This run uses the IHP SG13G2 PDK with a modified .lib file. The gates' delay, capacitance and power values were changed, so the results differ from those of the original IHP SG13G2. The other PDK files (.lef, .gds, wire RC) are unchanged.

<file path="config.mk">
export PLATFORM = ihp-sg13g2
export DESIGN_NAME = instr_fetch_unit
export DESIGN_NICKNAME = d
export VERILOG_FILES = /design/src/rtl/instr_fetch_unit.sv
export SDC_FILE = /design/constraint.sdc
export NUM_CORES = 2
export LEC_CHECK = 0
export BUFFER_PORTS_ARGS = -buffer_cell sg13g2_buf_1
export CORE_MARGIN = 18
export CORE_UTILIZATION = 40
export CTS_CLUSTER_DIAMETER = 60
export DETAILED_ROUTE_END_ITERATION = 10
export LIB_FILES = /design/modified/sg13g2_stdcell_typ_1p20V_25C.lib
export MAX_ROUTING_LAYER = Metal4
export SYNTH_ARGS = -nofsm -noshare
export SYNTH_HDL_FRONTEND = slang
export SYNTH_SLANG_ARGS = --single-unit
</file>
<file path="constraint.sdc">
create_clock -name clk -period 2.6 [get_ports clk]
set_input_delay 0.26 -clock clk [delete_from_list [all_inputs] [get_ports clk]]
set_output_delay 0.26 -clock clk [all_outputs]
set_load 0.05 [all_outputs]
</file>
<file path="src/rtl/instr_fetch_unit.sv">
// Instruction fetch sequencer: fetches from internal imem, holds each word for
// HOLD_CYCLES cycles, then advances PC. Define IFU_BRANCH_EN to enable j/beq.
module instr_fetch_unit #(
  parameter int unsigned HOLD_CYCLES = 4,
  parameter int unsigned IMEM_AW     = 6
) (
  input  logic               clk,
  input  logic               rst,
  input  logic               start,
  input  logic               load_we,
  input  logic [IMEM_AW-1:0] load_addr,
  input  logic [31:0]        load_data,
  input  logic               br_eq,
  output logic [31:0]        instrword,
  output logic               newinstr,
  output logic [31:0]        pc,
  output logic               busy,
  output logic               halt
);

  typedef enum logic [1:0] {IDLE, FETCH, HOLD, HALT} state_t;

  state_t             state, state_next;
  logic [3:0]         hold_cnt;
  logic [31:0]        imem [0:(1<<IMEM_AW)-1];
  logic [31:0]        pc_plus4;
  logic [31:0]        pc_next;
  logic               last_hold;
  logic               halt_word;
  logic               mem_wr;
  logic [IMEM_AW-1:0] fetch_idx;

  assign pc_plus4  = pc + 32'd4;
  assign last_hold = (state == HOLD) && (hold_cnt == 4'(HOLD_CYCLES - 1));
  assign halt_word = (instrword == '1);
  assign mem_wr    = load_we && ((state == IDLE) || (state == HALT));
  assign fetch_idx = pc[IMEM_AW+1:2];

`ifdef IFU_BRANCH_EN
  always_comb begin
    pc_next = pc_plus4;
    case (instrword[31:26])
      6'd2: pc_next = {pc_plus4[31:28], instrword[25:0], 2'b00};
      6'd4: if (br_eq) pc_next = pc_plus4 + {{14{instrword[15]}}, instrword[15:0], 2'b00};
      default: ;
    endcase
  end
`else
  logic unused_br_eq;
  assign unused_br_eq = br_eq;
  assign pc_next      = pc_plus4;
`endif

  always_ff @(posedge clk) begin
    if (!rst) state <= IDLE;
    else      state <= state_next;
  end

  always_comb begin
    state_next = state;
    case (state)
      IDLE:    if (start) state_next = FETCH;
      FETCH:   state_next = HOLD;
      HOLD:    if (last_hold) state_next = halt_word ? HALT : FETCH;
      HALT:    state_next = HALT;
      default: state_next = IDLE;
    endcase
  end

  always_comb begin
    busy = (state == FETCH) || (state == HOLD);
    halt = (state == HALT);
  end

  always_ff @(posedge clk) begin
    if (!rst) begin
      pc        <= '0;
      instrword <= '0;
      newinstr  <= 1'b0;
      hold_cnt  <= '0;
    end else begin
      newinstr <= 1'b0;
      case (state)
        FETCH: begin
          instrword <= imem[fetch_idx];
          newinstr  <= 1'b1;
          hold_cnt  <= '0;
        end
        HOLD: begin
          hold_cnt <= hold_cnt + 4'd1;
          // halt marker keeps pc on the halting instruction
          if (last_hold && !halt_word) pc <= pc_next;
        end
        default: ;
      endcase
    end
  end

  // memory has no reset so contents survive rst
  always_ff @(posedge clk) begin
    if (rst && mem_wr) imem[load_addr] <= load_data;
  end

endmodule
</file>
<file path="ihp-sg13g2_excerpts/config.mk">
# From ihp-sg13g2/config.mk (excerpt)
# A value set with ?= is a default, which the design's own settings replace.
export DONT_USE_CELLS += \
sg13g2_lgcp_1 \
sg13g2_sighold \
sg13g2_slgcp_1 \
sg13g2_dfrbp_2
export MIN_ROUTING_LAYER    ?= Metal2
export MAX_ROUTING_LAYER    ?= Metal5
</file>
<file path="ihp-sg13g2_excerpts/tech.lef">
# From ihp-sg13g2/lef/sg13g2_tech.lef (excerpt)
LAYER Metal1
  TYPE ROUTING ;
  DIRECTION HORIZONTAL ;
  PITCH 0.42 ;
  WIDTH 0.16 ;
END Metal1
LAYER Metal2
  TYPE ROUTING ;
  DIRECTION VERTICAL ;
  PITCH 0.48 ;
  WIDTH 0.20 ;
END Metal2
LAYER Metal3
  TYPE ROUTING ;
  DIRECTION HORIZONTAL ;
  PITCH 0.42 ;
  WIDTH 0.20 ;
END Metal3
LAYER Metal4
  TYPE ROUTING ;
  DIRECTION VERTICAL ;
  PITCH 0.48 ;
  WIDTH 0.20 ;
END Metal4
LAYER Metal5
  TYPE ROUTING ;
  DIRECTION HORIZONTAL ;
  PITCH 0.42 ;
  WIDTH 0.20 ;
END Metal5
# From ihp-sg13g2/lef/sg13g2_stdcell.lef (excerpt)
SITE CoreSite
  CLASS CORE ;
  SIZE 0.48 BY 3.78 ;
END CoreSite
</file>
<file path="ihp-sg13g2_excerpts/setRC.tcl">
# From ihp-sg13g2/setRC.tcl (excerpt)
# kohm/um and pF/um, for estimates until the routed wires are extracted.
set_layer_rc -layer Metal2 -resistance 2.53519E-03 -capacitance 1.69121E-04
set_layer_rc -layer Metal3 -resistance 1.54329E-03 -capacitance 1.82832E-04
set_layer_rc -layer Metal4 -resistance 6.31424E-04 -capacitance 1.66454E-04
set_layer_rc -layer Metal5 -resistance 6.84051E-04 -capacitance 8.57431E-05
set_wire_rc -signal -resistance 2.07259E-03 -capacitance 1.73072E-04
set_wire_rc -clock -resistance 2.48603E-03 -capacitance 1.44812E-04
</file>
<file path="ihp-sg13g2_excerpts/modified/cells.lib">
/* modified .lib: these are not the original PDK's values */
/* An excerpt, not the whole library; the values are the modified ones that the flow read. It holds,
   for a selection of cell families, the type with the most total area after synthesis. It also
   covers part of the worst setup path after synthesis. Some of that path's arcs have their delay
   table, with only the index points near the path's slews and loads. Where several tables fit an
   arc's edges, the slowest sets its delay; tables that set no delay on this path are left out.
   Further tables are examples, with their first few index points only. Everything else is left out.
   */
/* /design/modified/sg13g2_stdcell_typ_1p20V_25C.lib (modified) */
library (sg13g2_stdcell_typ_1p20V_25C) {
  delay_model : table_lookup;
  capacitive_load_unit (1,pf);
  leakage_power_unit : "1pW";
  time_unit : "1ns";
  voltage_unit : "1V";
  nom_voltage : 1.2;
  power_lut_template (POWER_7x7ds1) {
    variable_1 : input_transition_time;
    variable_2 : total_output_net_capacitance;
  }
  lu_table_template (TIMING_DELAY_7x7ds1) {
    variable_1 : input_net_transition;
    variable_2 : total_output_net_capacitance;
  }
  power_lut_template (passive_POWER_7x1ds1) {
    variable_1 : input_transition_time;
  }
  cell (sg13g2_a22oi_1) {
    area : 10.8486;
    cell_leakage_power : 136.088;
    pin (Y) {
      direction : "output";
      function : "!((A1*A2)+(B1*B2))";
      timing () {
        related_pin : "A1";
        timing_sense : negative_unate;
        timing_type : combinational;
        cell_rise (TIMING_DELAY_7x7ds1) {
          index_1 ("0.0186, 0.0966");
          index_2 ("0.001, 0.0234, 0.039");
          values ( \
            "0.0843575, 0.289458, 0.430156", \
            "0.127964, 0.341415, 0.482695" \
          );
        }
      }
    }
    pin (A1) {
      direction : "input";
      capacitance : 0.00242082;
    }
    pin (A2) {
      direction : "input";
      capacitance : 0.00241464;
    }
    pin (B1) {
      direction : "input";
      capacitance : 0.00236954;
    }
    pin (B2) {
      direction : "input";
      capacitance : 0.002352;
    }
  }
  cell (sg13g2_and2_1) {
    area : 9.072;
    cell_leakage_power : 158.251;
    pin (X) {
      direction : "output";
      function : "(A*B)";
    }
    pin (A) {
      direction : "input";
      capacitance : 0.00274596;
    }
    pin (B) {
      direction : "input";
      capacitance : 0.00273901;
    }
  }
  cell (sg13g2_and4_1) {
    area : 14.5152;
    pin (X) {
      direction : "output";
      function : "(A*B*C*D)";
      timing () {
        related_pin : "A";
        timing_sense : positive_unate;
        timing_type : combinational;
        cell_rise (TIMING_DELAY_7x7ds1) {
          index_1 ("0.0186, 0.0966");
          index_2 ("0.001, 0.0234, 0.039");
          values ( \
            "0.128575, 0.222214, 0.273706", \
            "0.162562, 0.256977, 0.308377" \
          );
        }
      }
    }
    pin (A) {
      direction : "input";
      capacitance : 0.00255935;
    }
    pin (B) {
      direction : "input";
      capacitance : 0.00269545;
    }
    pin (C) {
      direction : "input";
      capacitance : 0.00269049;
    }
    pin (D) {
      direction : "input";
      capacitance : 0.00269908;
    }
  }
  cell (sg13g2_buf_8) {
    area : 23.5872;
    cell_leakage_power : 893.57;
    pin (X) {
      direction : "output";
      function : "A";
      timing () {
        related_pin : "A";
        timing_sense : positive_unate;
        timing_type : combinational;
        cell_rise (TIMING_DELAY_7x7ds1) {
          index_1 ("0.0186, 0.0966, 0.174, 0.3294, 0.6408, 1.263");
          index_2 ("0.001, 0.1872");
          values ( \
            "0.0877165, 0.202076", \
            "0.147075, 0.263281", \
            "0.185693, 0.304982", \
            "0.241535, 0.367831", \
            "0.318528, 0.459826", \
            "0.423129, 0.592105" \
          );
        }
      }
      internal_power () {
        related_pin : "A";
        rise_power (POWER_7x7ds1) {
          index_1 ("0.0186, 0.0966");
          index_2 ("0.001, 0.1872");
          values ( \
            "0.036906, 0.0411269", \
            "0.036179, 0.0390997" \
          );
        }
      }
    }
    pin (A) {
      direction : "input";
      capacitance : 0.00950802;
    }
  }
  cell (sg13g2_dfrbpq_1) {
    area : 48.9888;
    cell_leakage_power : 530.937;
    pin (Q) {
      direction : "output";
      function : "IQ";
      timing () {
        related_pin : "CLK";
        timing_sense : non_unate;
        timing_type : rising_edge;
        cell_rise (TIMING_DELAY_7x7ds1) {
          index_1 ("0.0186, 0.0966, 0.174");
          index_2 ("0.0234, 0.039, 0.0648, 0.108");
          values ( \
            "0.356705, 0.426444, 0.542155, 0.734617", \
            "0.41812, 0.488046, 0.60318, 0.79577", \
            "0.459253, 0.52916, 0.644277, 0.836807" \
          );
        }
      }
    }
    pin (CLK) {
      direction : "input";
      capacitance : 0.00254811;
      internal_power () {
        rise_power (passive_POWER_7x1ds1) {
          index_1 ("0.0186, 0.0966, 0.174");
          values ( \
            "0.00695948, 0.00671611, 0.00673275" \
          );
        }
      }
    }
    pin (D) {
      direction : "input";
      capacitance : 0.00130605;
    }
    pin (RESET_B) {
      direction : "input";
      capacitance : 0.00467973;
    }
    ff (IQ,IQN) {
      clear : "RESET_B'";
      clocked_on : "CLK";
      next_state : "D";
    }
  }
  cell (sg13g2_inv_1) {
    area : 5.4432;
    cell_leakage_power : 80.6441;
    pin (Y) {
      direction : "output";
      function : "!(A)";
      timing () {
        related_pin : "A";
        timing_sense : negative_unate;
        timing_type : combinational;
        cell_rise (TIMING_DELAY_7x7ds1) {
          index_1 ("0.0186, 0.0966, 0.174");
          index_2 ("0.001, 0.0234");
          values ( \
            "0.0283793, 0.117158", \
            "0.0549701, 0.175783", \
            "0.0682538, 0.222221" \
          );
        }
      }
    }
    pin (A) {
      direction : "input";
      capacitance : 0.00243733;
    }
  }
  cell (sg13g2_mux2_1) {
    area : 18.144;
    cell_leakage_power : 305.46;
    pin (X) {
      direction : "output";
      function : "(!S*A0)+(S*A1)";
      timing () {
        related_pin : "S";
        timing_sense : negative_unate;
        timing_type : combinational;
        when : "(A0 * !A1)";
        cell_rise (TIMING_DELAY_7x7ds1) {
          index_1 ("0.174, 0.3294");
          index_2 ("0.001, 0.0234");
          values ( \
            "0.201792, 0.284283", \
            "0.236772, 0.319339" \
          );
        }
      }
      internal_power () {
        related_pin : "S";
        rise_power (POWER_7x7ds1) {
          index_1 ("0.0186, 0.0966");
          index_2 ("0.001, 0.0234");
          values ( \
            "0.00762449, 0.00794419", \
            "0.00754776, 0.00785125" \
          );
        }
      }
    }
    pin (A0) {
      direction : "input";
      capacitance : 0.00241908;
    }
    pin (A1) {
      direction : "input";
      capacitance : 0.00250961;
    }
    pin (S) {
      direction : "input";
      capacitance : 0.00439377;
    }
  }
  cell (sg13g2_nand2_1) {
    area : 7.2576;
    cell_leakage_power : 73.9335;
    pin (Y) {
      direction : "output";
      function : "!(A*B)";
    }
    pin (A) {
      direction : "input";
      capacitance : 0.00251076;
    }
    pin (B) {
      direction : "input";
      capacitance : 0.00259096;
    }
  }
  cell (sg13g2_nand4_1) {
    area : 10.8864;
    pin (Y) {
      direction : "output";
      function : "!(A*B*C*D)";
      timing () {
        related_pin : "D";
        timing_sense : negative_unate;
        timing_type : combinational;
        cell_fall (TIMING_DELAY_7x7ds1) {
          index_1 ("0.0186, 0.0966, 0.174, 0.3294");
          index_2 ("0.001, 0.0234");
          values ( \
            "0.131071, 0.412206", \
            "0.171895, 0.458176", \
            "0.19987, 0.495229", \
            "0.240934, 0.559344" \
          );
        }
      }
    }
    pin (A) {
      direction : "input";
      capacitance : 0.0024978;
    }
    pin (B) {
      direction : "input";
      capacitance : 0.002619;
    }
    pin (C) {
      direction : "input";
      capacitance : 0.00263529;
    }
    pin (D) {
      direction : "input";
      capacitance : 0.00260943;
    }
  }
  cell (sg13g2_nor2_1) {
    area : 7.2576;
    cell_leakage_power : 153.408;
    pin (Y) {
      direction : "output";
      function : "!(A+B)";
    }
    pin (A) {
      direction : "input";
      capacitance : 0.00240214;
    }
    pin (B) {
      direction : "input";
      capacitance : 0.00230606;
    }
  }
  cell (sg13g2_nor4_2) {
    area : 21.7728;
    pin (Y) {
      direction : "output";
      function : "!(A+B+C+D)";
      timing () {
        related_pin : "B";
        timing_sense : negative_unate;
        timing_type : combinational;
        cell_rise (TIMING_DELAY_7x7ds1) {
          index_1 ("0.0186, 0.0966");
          index_2 ("0.001, 0.0468");
          values ( \
            "0.101082, 0.362149", \
            "0.125183, 0.387513" \
          );
        }
      }
    }
    pin (A) {
      direction : "input";
      capacitance : 0.00454952;
    }
    pin (B) {
      direction : "input";
      capacitance : 0.00451656;
    }
    pin (C) {
      direction : "input";
      capacitance : 0.00448093;
    }
    pin (D) {
      direction : "input";
      capacitance : 0.00437184;
    }
  }
  cell (sg13g2_o21ai_1) {
    area : 9.072;
    cell_leakage_power : 245.682;
    pin (Y) {
      direction : "output";
      function : "!((A1+A2)*B1)";
      timing () {
        related_pin : "A1";
        timing_sense : negative_unate;
        timing_type : combinational;
        cell_rise (TIMING_DELAY_7x7ds1) {
          index_1 ("0.0186, 0.0966, 0.174");
          index_2 ("0.001, 0.0234");
          values ( \
            "0.0815466, 0.272825", \
            "0.116325, 0.312359", \
            "0.138938, 0.346193" \
          );
        }
      }
    }
    pin (A1) {
      direction : "input";
      capacitance : 0.00343898;
    }
    pin (A2) {
      direction : "input";
      capacitance : 0.00340741;
    }
    pin (B1) {
      direction : "input";
      capacitance : 0.00327382;
    }
  }
  cell (sg13g2_or2_1) {
    area : 9.072;
    cell_leakage_power : 182.683;
    pin (X) {
      direction : "output";
      function : "(A+B)";
      timing () {
        related_pin : "B";
        timing_sense : positive_unate;
        timing_type : combinational;
        cell_fall (TIMING_DELAY_7x7ds1) {
          index_1 ("0.0186, 0.0966, 0.174");
          index_2 ("0.001, 0.0234");
          values ( \
            "0.10408, 0.182462", \
            "0.142752, 0.222181", \
            "0.17018, 0.251443" \
          );
        }
      }
    }
    pin (A) {
      direction : "input";
      capacitance : 0.00199969;
    }
    pin (B) {
      direction : "input";
      capacitance : 0.00186067;
    }
  }
  cell (sg13g2_tiehi) {
    area : 7.2576;
    cell_leakage_power : 81.2925;
    pin (L_HI) {
      direction : "output";
      function : "1";
    }
  }
  cell (sg13g2_xnor2_1) {
    area : 14.5152;
    cell_leakage_power : 364.214;
    pin (Y) {
      direction : "output";
      function : "!(A^B)";
      timing () {
        related_pin : "A";
        timing_sense : non_unate;
        timing_type : combinational;
        cell_rise (TIMING_DELAY_7x7ds1) {
          index_1 ("0.0186, 0.0966");
          index_2 ("0.001, 0.0234");
          values ( \
            "0.0826821, 0.283351", \
            "0.124545, 0.332246" \
          );
        }
      }
    }
    pin (A) {
      direction : "input";
      capacitance : 0.00528448;
    }
    pin (B) {
      direction : "input";
      capacitance : 0.00478301;
    }
  }
}
</file>
The following results are with the modified .lib, not the original.
* Word-level counts from Yosys, hierarchy flattened
Memories as Yosys holds them, arrays and structs flattened. A register that Yosys moved wholly into a read port is not among the register bits.
Index checks and enable logic that the tools add are counted.
** Cells by class
- Reductions and logical operators :: 12
- $lt $le $gt $ge :: 0
- Div/mod/pow operators :: 0
- $add $sub $neg :: 2
- Equality and inequality tests :: 7
- Muxes and demuxes :: 8
- Multiply operators :: 0
- Bitwise logic cells :: 0
- Shifts and indexed selects :: 0
** Operators with widths (count)
- adder 32 x 3 -> 32 bit (second input constant) :: 1
- == test 32 bit (second input constant) :: 1
- one-hot mux 2 bit (4 select lines) :: 1
- one-hot mux 4 bit (2 select lines) :: 1
- 2-to-1 mux 2 bit :: 3
- adder 4 x 1 -> 4 bit (second input constant) :: 1
- == test 2 bit (second input constant) :: 2
- == test 4 x 2 -> 1 bit (second input constant) :: 1
- logical AND 1 bit :: 4
- != test 2 bit (second input constant) :: 2
- AND reduction 2 bit :: 2
- 2-to-1 mux 1 bit :: 3
- == test 2 x 1 -> 1 bit (second input constant) :: 1
- zero test 1 bit :: 2
- zero test 2 bit :: 1
- logical OR 1 bit :: 2
- nonzero test 2 bit :: 1
** Storage, ports and cells
- Memories kept :: 1
- Word-level logic and storage cells :: 34
- Bits in writable memories :: 2048
- Bits in latches :: 0
- Input bits :: 43
- Bits in read-only memories :: 0
- Output and inout port bits :: 67
- Register bits after elaboration :: 39
** Memory list
- imem :: words 64, width 32, read ports 1, clocked after Yosys merged registers in 1, write ports 1, RTL line 25 : logic [31:0] imem [0:(1<<IMEM_AW)-1];

* Logic depth before layout (Yosys ltp)
- Depth in word-level cells :: 6
- Depth in mapped cells :: 12
- Mapped depth without buffers :: 6

* Worst setup path before layout
No wires, ideal clock.
- Path kind :: register to register
- Start point :: register pc[14]
- End point :: register pc[31]
- Setup slack :: 58 ps
- Arrival :: 2350 ps
- Setup time :: 192 ps
- Cell stages (with the launch flop) :: 11
- Path buffers :: 4
- Cells stage by stage :: dfrbpq_1 buf_8 and4_1 buf_8 nand4_1 buf_4 or2_1 buf_4 nor4_2 nand4_1 mux2_1
** On the way
- Word-level cells in the longest chain between the ends :: 1
** Ends and longest elaborated chain
- start, declared :: RTL line 16 : output logic [31:0] pc,
- start signal, assigned :: RTL line 92 : if (last_hold && !halt_word) pc <= pc_next;
- adder 32 x 3 -> 32 bit :: RTL line 33 : assign pc_plus4 = pc + 32'd4;
Every way passes these cells.
A chain may end at the register's enable or synchronous reset.

* Use of the excerpt's cells after synthesis
** Instances and area
- dfrbpq_1 :: count 2117, total area 103709.3 sq um
- mux2_1 :: count 2079, total area 37721.4 sq um
- buf_8 :: count 189, total area 4458.0 sq um
- a22oi_1 :: count 162, total area 1757.5 sq um
- o21ai_1 :: count 92, total area 834.6 sq um
- nor2_1 :: count 107, total area 776.6 sq um
- nand2_1 :: count 104, total area 754.8 sq um
- and2_1 :: count 42, total area 381.0 sq um
- nand4_1 :: count 20, total area 217.7 sq um
- xnor2_1 :: count 15, total area 217.7 sq um
- inv_1 :: count 17, total area 92.5 sq um
- or2_1 :: count 8, total area 72.6 sq um
- nor4_2 :: count 3, total area 65.3 sq um
- and4_1 :: count 1, total area 14.5 sq um
- tiehi :: count 1, total area 7.3 sq um
- types not in the excerpt (25) :: count 1397, total area 28769.1 sq um
- total :: count 6354, total area 179849.9 sq um

* Worst setup path after synthesis, arc by arc
No wires, ideal clock.
** Launch
- Path kind :: register to register
- Clock arrival at the launching flip-flop :: 0.0000 ns
** Arc by arc
- dfrbpq_1 :: pins CLK to Q, edge in and out rise to rise, input transition 0.0000 ns, fanout 2, output load 0.0597 pF, arc delay 0.5046 ns
- buf_8 :: pins A to X, edge in and out rise to rise, input transition 0.4000 ns, fanout 4, output load 0.0129 pF, arc delay 0.2673 ns
- and4_1 :: pins A to X, edge in and out rise to rise, input transition 0.0594 ns, fanout 1, output load 0.0097 pF, arc delay 0.1827 ns
- buf_8 :: pins A to X, edge in and out rise to rise, input transition 0.0809 ns, fanout 3, output load 0.0079 pF, arc delay 0.1395 ns
- nand4_1 :: pins D to Y, edge in and out rise to fall, input transition 0.0325 ns, fanout 1, output load 0.0039 pF, arc delay 0.1753 ns
- buf_4 :: pins A to X, edge in and out fall to fall, input transition 0.2188 ns, fanout 3, output load 0.0065 pF, arc delay 0.2178 ns
- or2_1 :: pins B to X, edge in and out fall to fall, input transition 0.0460 ns, fanout 1, output load 0.0039 pF, arc delay 0.1280 ns
- buf_4 :: pins A to X, edge in and out fall to fall, input transition 0.0382 ns, fanout 4, output load 0.0138 pF, arc delay 0.1268 ns
- nor4_2 :: pins B to Y, edge in and out fall to rise, input transition 0.0414 ns, fanout 4, output load 0.0103 pF, arc delay 0.1615 ns
- nand4_1 :: pins D to Y, edge in and out rise to fall, input transition 0.1424 ns, fanout 1, output load 0.0044 pF, arc delay 0.2321 ns
- mux2_1 :: pins S to X, edge in and out fall to rise, input transition 0.2255 ns, fanout 1, output load 0.0013 pF, arc delay 0.2145 ns
** At the end point
- Arrival :: 2.3499 ns
- Data required time :: 2.4077 ns
- Setup slack :: 0.0578 ns

The following results are with the modified .lib, not the original.
==> impl_metrics.yaml <==
floorplan:
  starting_density: 0.401
  design.portCount: 110
  die_w_um: 707
  die-area_mm2: 0.499
  row_count: 177
  tap-cell-count: 0
  design.core.area_mm2: 0.448
  floorplan.die.height_um: 707
place:
  place.port_buffers: 106
  hpwl_after_detailed_placement_um: 318000
  gpl.final_weighted_congestion: 0.621
  placed_cells_incl_taps: 9172
clocking:
  clkLatencyLatePin_ps: 830
  clock-sinks: 2117
  numCtsBuffers: 372
  cts.htree.levels: 6
  clock-root-buffer: "buf_16"
  tritoncts_clock_tree: "built"
  cts-root-to-sink-buffers: 4
  clkSlewWorstSetupHoldPaths_ps: 40
final_layout:
  finish.utilization: 0.515
  final_layout_size_suffix_gt1_frac: 0.149
  area.growth.synth_to_final_pct: 28.3
  highest_count_cells_in_the_layout_ignoring_fill_and_taps: "tiehi (2117), dfrbpq_1 (2111), mux2_1 (2079)"
  finalNonFillerCells: 9853
  fill_cells: 22605
  nNetsFinal: 9773
  layout.cells.most_common: "tiehi"
logic_synthesis:
  ys.flop_type: "dfrbpq_1"
  avgSynthCellArea_um2: 28.3
  syn-instance-count: 6354
  fraction_of_the_yosys_area_taken_by_sequential_cells: 0.577
  synth.cell_area_mm2: 0.180
  yosys_warnings: 1
  synth.distinct_cells: 40
  ys_seq_elements: 2117
route:
  drt_wl_total_um: 424000
  final_antenna_net_count: 0
  drt_first_pass_iters: 5
  num_vias: 61161
  drc: 0
  drt_iter0_drc: 3307
  routed_len_inst_um: 43.0
  via_per_inst: 6.21
worst_setup_path:
  crit_path_end_kind: "flip-flop"
  worst_path_max_delay_cell: "a221oi_1"
  crit_path_cell_trace: "buf_16, buf_16, buf_16, buf_16, mux4_1, a22oi_1, nand2_2, buf_8, a221oi_1, o21ai_1"
  cp_data_arrival_time_ps: 3600
  reg2reg_setup_slack_ps: -460
  max_fanout_on_critical_path: 5
  critical_path.reg2reg.endpoint: "instrword[7]"
  reg2regPathDepth: 10
  crit_path_start_kind: "flip-flop"
  cp_data_required_time_ps: 3140
  crit_top_cell: "buf_16"
  r2r-start: "pc[2]"
  worst_path_largest_cell_delay_ps: 790
  critical_path_class: "flip-flop to flip-flop"
worst_hold_path:
  worst_hold_path.num_cells: 2
  hold_class: "input pin to flip-flop"
  holdPathEnd: "imem[7][16]"
  worstHoldStart: "load_data[16]"
timing:
  tightest_slew_ps: 964
  hold_violations: 0
  max_fanout_violation_count: 2
  maxClockFrequency_mhz: 326
  layout_worst_path_cycle_share: 1.18
  finalWorstPathRequiredPeriod_ps: 3060
  max_slew_violation_count: 0
  finalSetupViolations: 47
  grt_setup_unrepaired: "true"
  max_slew_margin: 0.615
  fin_skew_ps: 23.3
  postLayoutSetupSlackWorst_ps: -463
run:
  cap_viol_max_count: 0
global_routing:
  grt.overflow.total: 0
  antenna_found_initial: 15
  pin_count_of_the_biggest_net_entering_global_routing: 17
  first_global_vias: 65735
  grtUsageTotal: 0.145
  grt_first_pass_wirelength_um: 593000
outcome:
  violated_checks: "fanout limit, setup timing"
  result_of_the_run: "finished, violations left"
power_and_ir_drop:
  combinationalPowerShare: 0.044
  p_int_uw: 54500
  max-vdd-ir-drop_mv: 9.73
  power-per-cell-area_mw_per_mm2: 294
  power.share.clock: 0.507
  share_seq_of_total_power: 0.448
  power.share.switching: 0.197
  netSwitchingPower_uw: 13400
  leakage_uw: 21.3
==> area by class of cell <==
type	instances	area (µm²)	area share
inverter	20	129	0.000558
sequential	2117	104000	0.450
timing repair buffer	1642	26000	0.113
tie	2119	15400	0.0667
antenna	7	38.1	0.000165
multi-input combinational	3458	66100	0.286
clock inverter	31	261	0.00113
clock buffer	459	19100	0.0827
==> power groups by stage <==
stage / Clock (µW) / Sequential [µW] / Combinational (µW)
4_1_cts: 34400 / 30500 / 2930
3_5_place_dp: 0 / 30800 / 2850
6_report: 34500 / 30500 / 3010
5_1_grt: 35600 / 30600 / 3310
2_1_floorplan: 0 / 30500 / 2100
3_3_place_gp: 0 / 30700 / 2780
==> worst max-delay path: cells and delay by family, from the launching register on <==
kind	cells	cell delay (ps)
simple gates	1	160
mux	1	290
buf+inv	5	800
flops	1	400
compound gates	3	1140
==> cells by family (layout without fill, tap and decap cells) <==
logic type / after synthesis / after routing / share of synthesized area
mux: 2596 / 2596 / 0.319
flops: 2117 / 2117 / 0.577
buf+inv: 777 / 2152 / 0.0576
xor+xnor: 21 / 21 / 0.00169
other cells: 2 / 2126 / 0.0000807
compound gates: 360 / 360 / 0.0212
simple gates: 481 / 481 / 0.0235
==> Yosys cell counts (19+ instances only) <==
cell type / count / area, µm²
and2_1: 42 / 381
buf_8: 189 / 4460
nand3_1: 38 / 345
mux4_1: 517 / 19700
a221oi_1: 37 / 537
a22oi_1: 162 / 1760
o21ai_1: 92 / 835
a21oi_1: 56 / 508
nand2_1: 104 / 755
nor4_1: 21 / 229
nand2_2: 19 / 207
nand2b_1: 65 / 590
nor2_1: 107 / 777
nand4_1: 20 / 218
mux2_1: 2079 / 37700
buf_1: 270 / 1960
buf_4: 193 / 2800
dfrbpq_1: 2117 / 104000
buf_2: 103 / 934
==> registers in the layout (all words and copies together) (netlist names) <==
name and count:
imem 2048, instrword 32, pc 30, hold_cnt 4, state 2, newinstr 1
==> per-stage QoR <==
stage               hold WS, ps  TNS [ps]  total power [µW]  setup WS, ps  area (µm²)
detailed placement          459    -77040             33600          -959      205000
floorplan                   436         0             32600          57.8      195000
global placement            455    -40700             33500          -752      205000
global route               58.0    -20500             69500          -524      231000
finish                      148     -4710             67900          -463      231000
CTS                        4.79     -4580             67800          -410      228000
==> worst max-delay path by stage <==
stage | start | to | slack, ps | depth (start not counted)
after floorplan | pc[14] | pc[31] | 60 | 10
after global placement | pc[2] | instrword[7] | -750 | 10
after detailed placement | pc[2] | instrword[3] | -960 | 11
after CTS | pc[2] | instrword[7] | -410 | 10
after global routing | pc[2] | instrword[7] | -520 | 10
final | pc[2] | instrword[7] | -460 | 10
==> layer usage <==
layer	routed length, µm	up-vias	share of wire	track usage
Metal5	0	-	0	-
Metal3	193000	1225	0.46	0.176
Metal1	-	30495	-	-
Metal4	15100	0	0.036	0.00641
Metal2	216000	29441	0.51	0.247
==> what timing repair did <==
action | CTS | global route
hold buffers | 27 | 0
pin swaps | 81 | 97
resized for setup | 282 | 231
setup endpoints to repair | 1240 | 1169
setup buffers | 70 | 106
hold endpoints to repair | 120 | 0
Note: power is estimated with default switching activity, not from simulation.
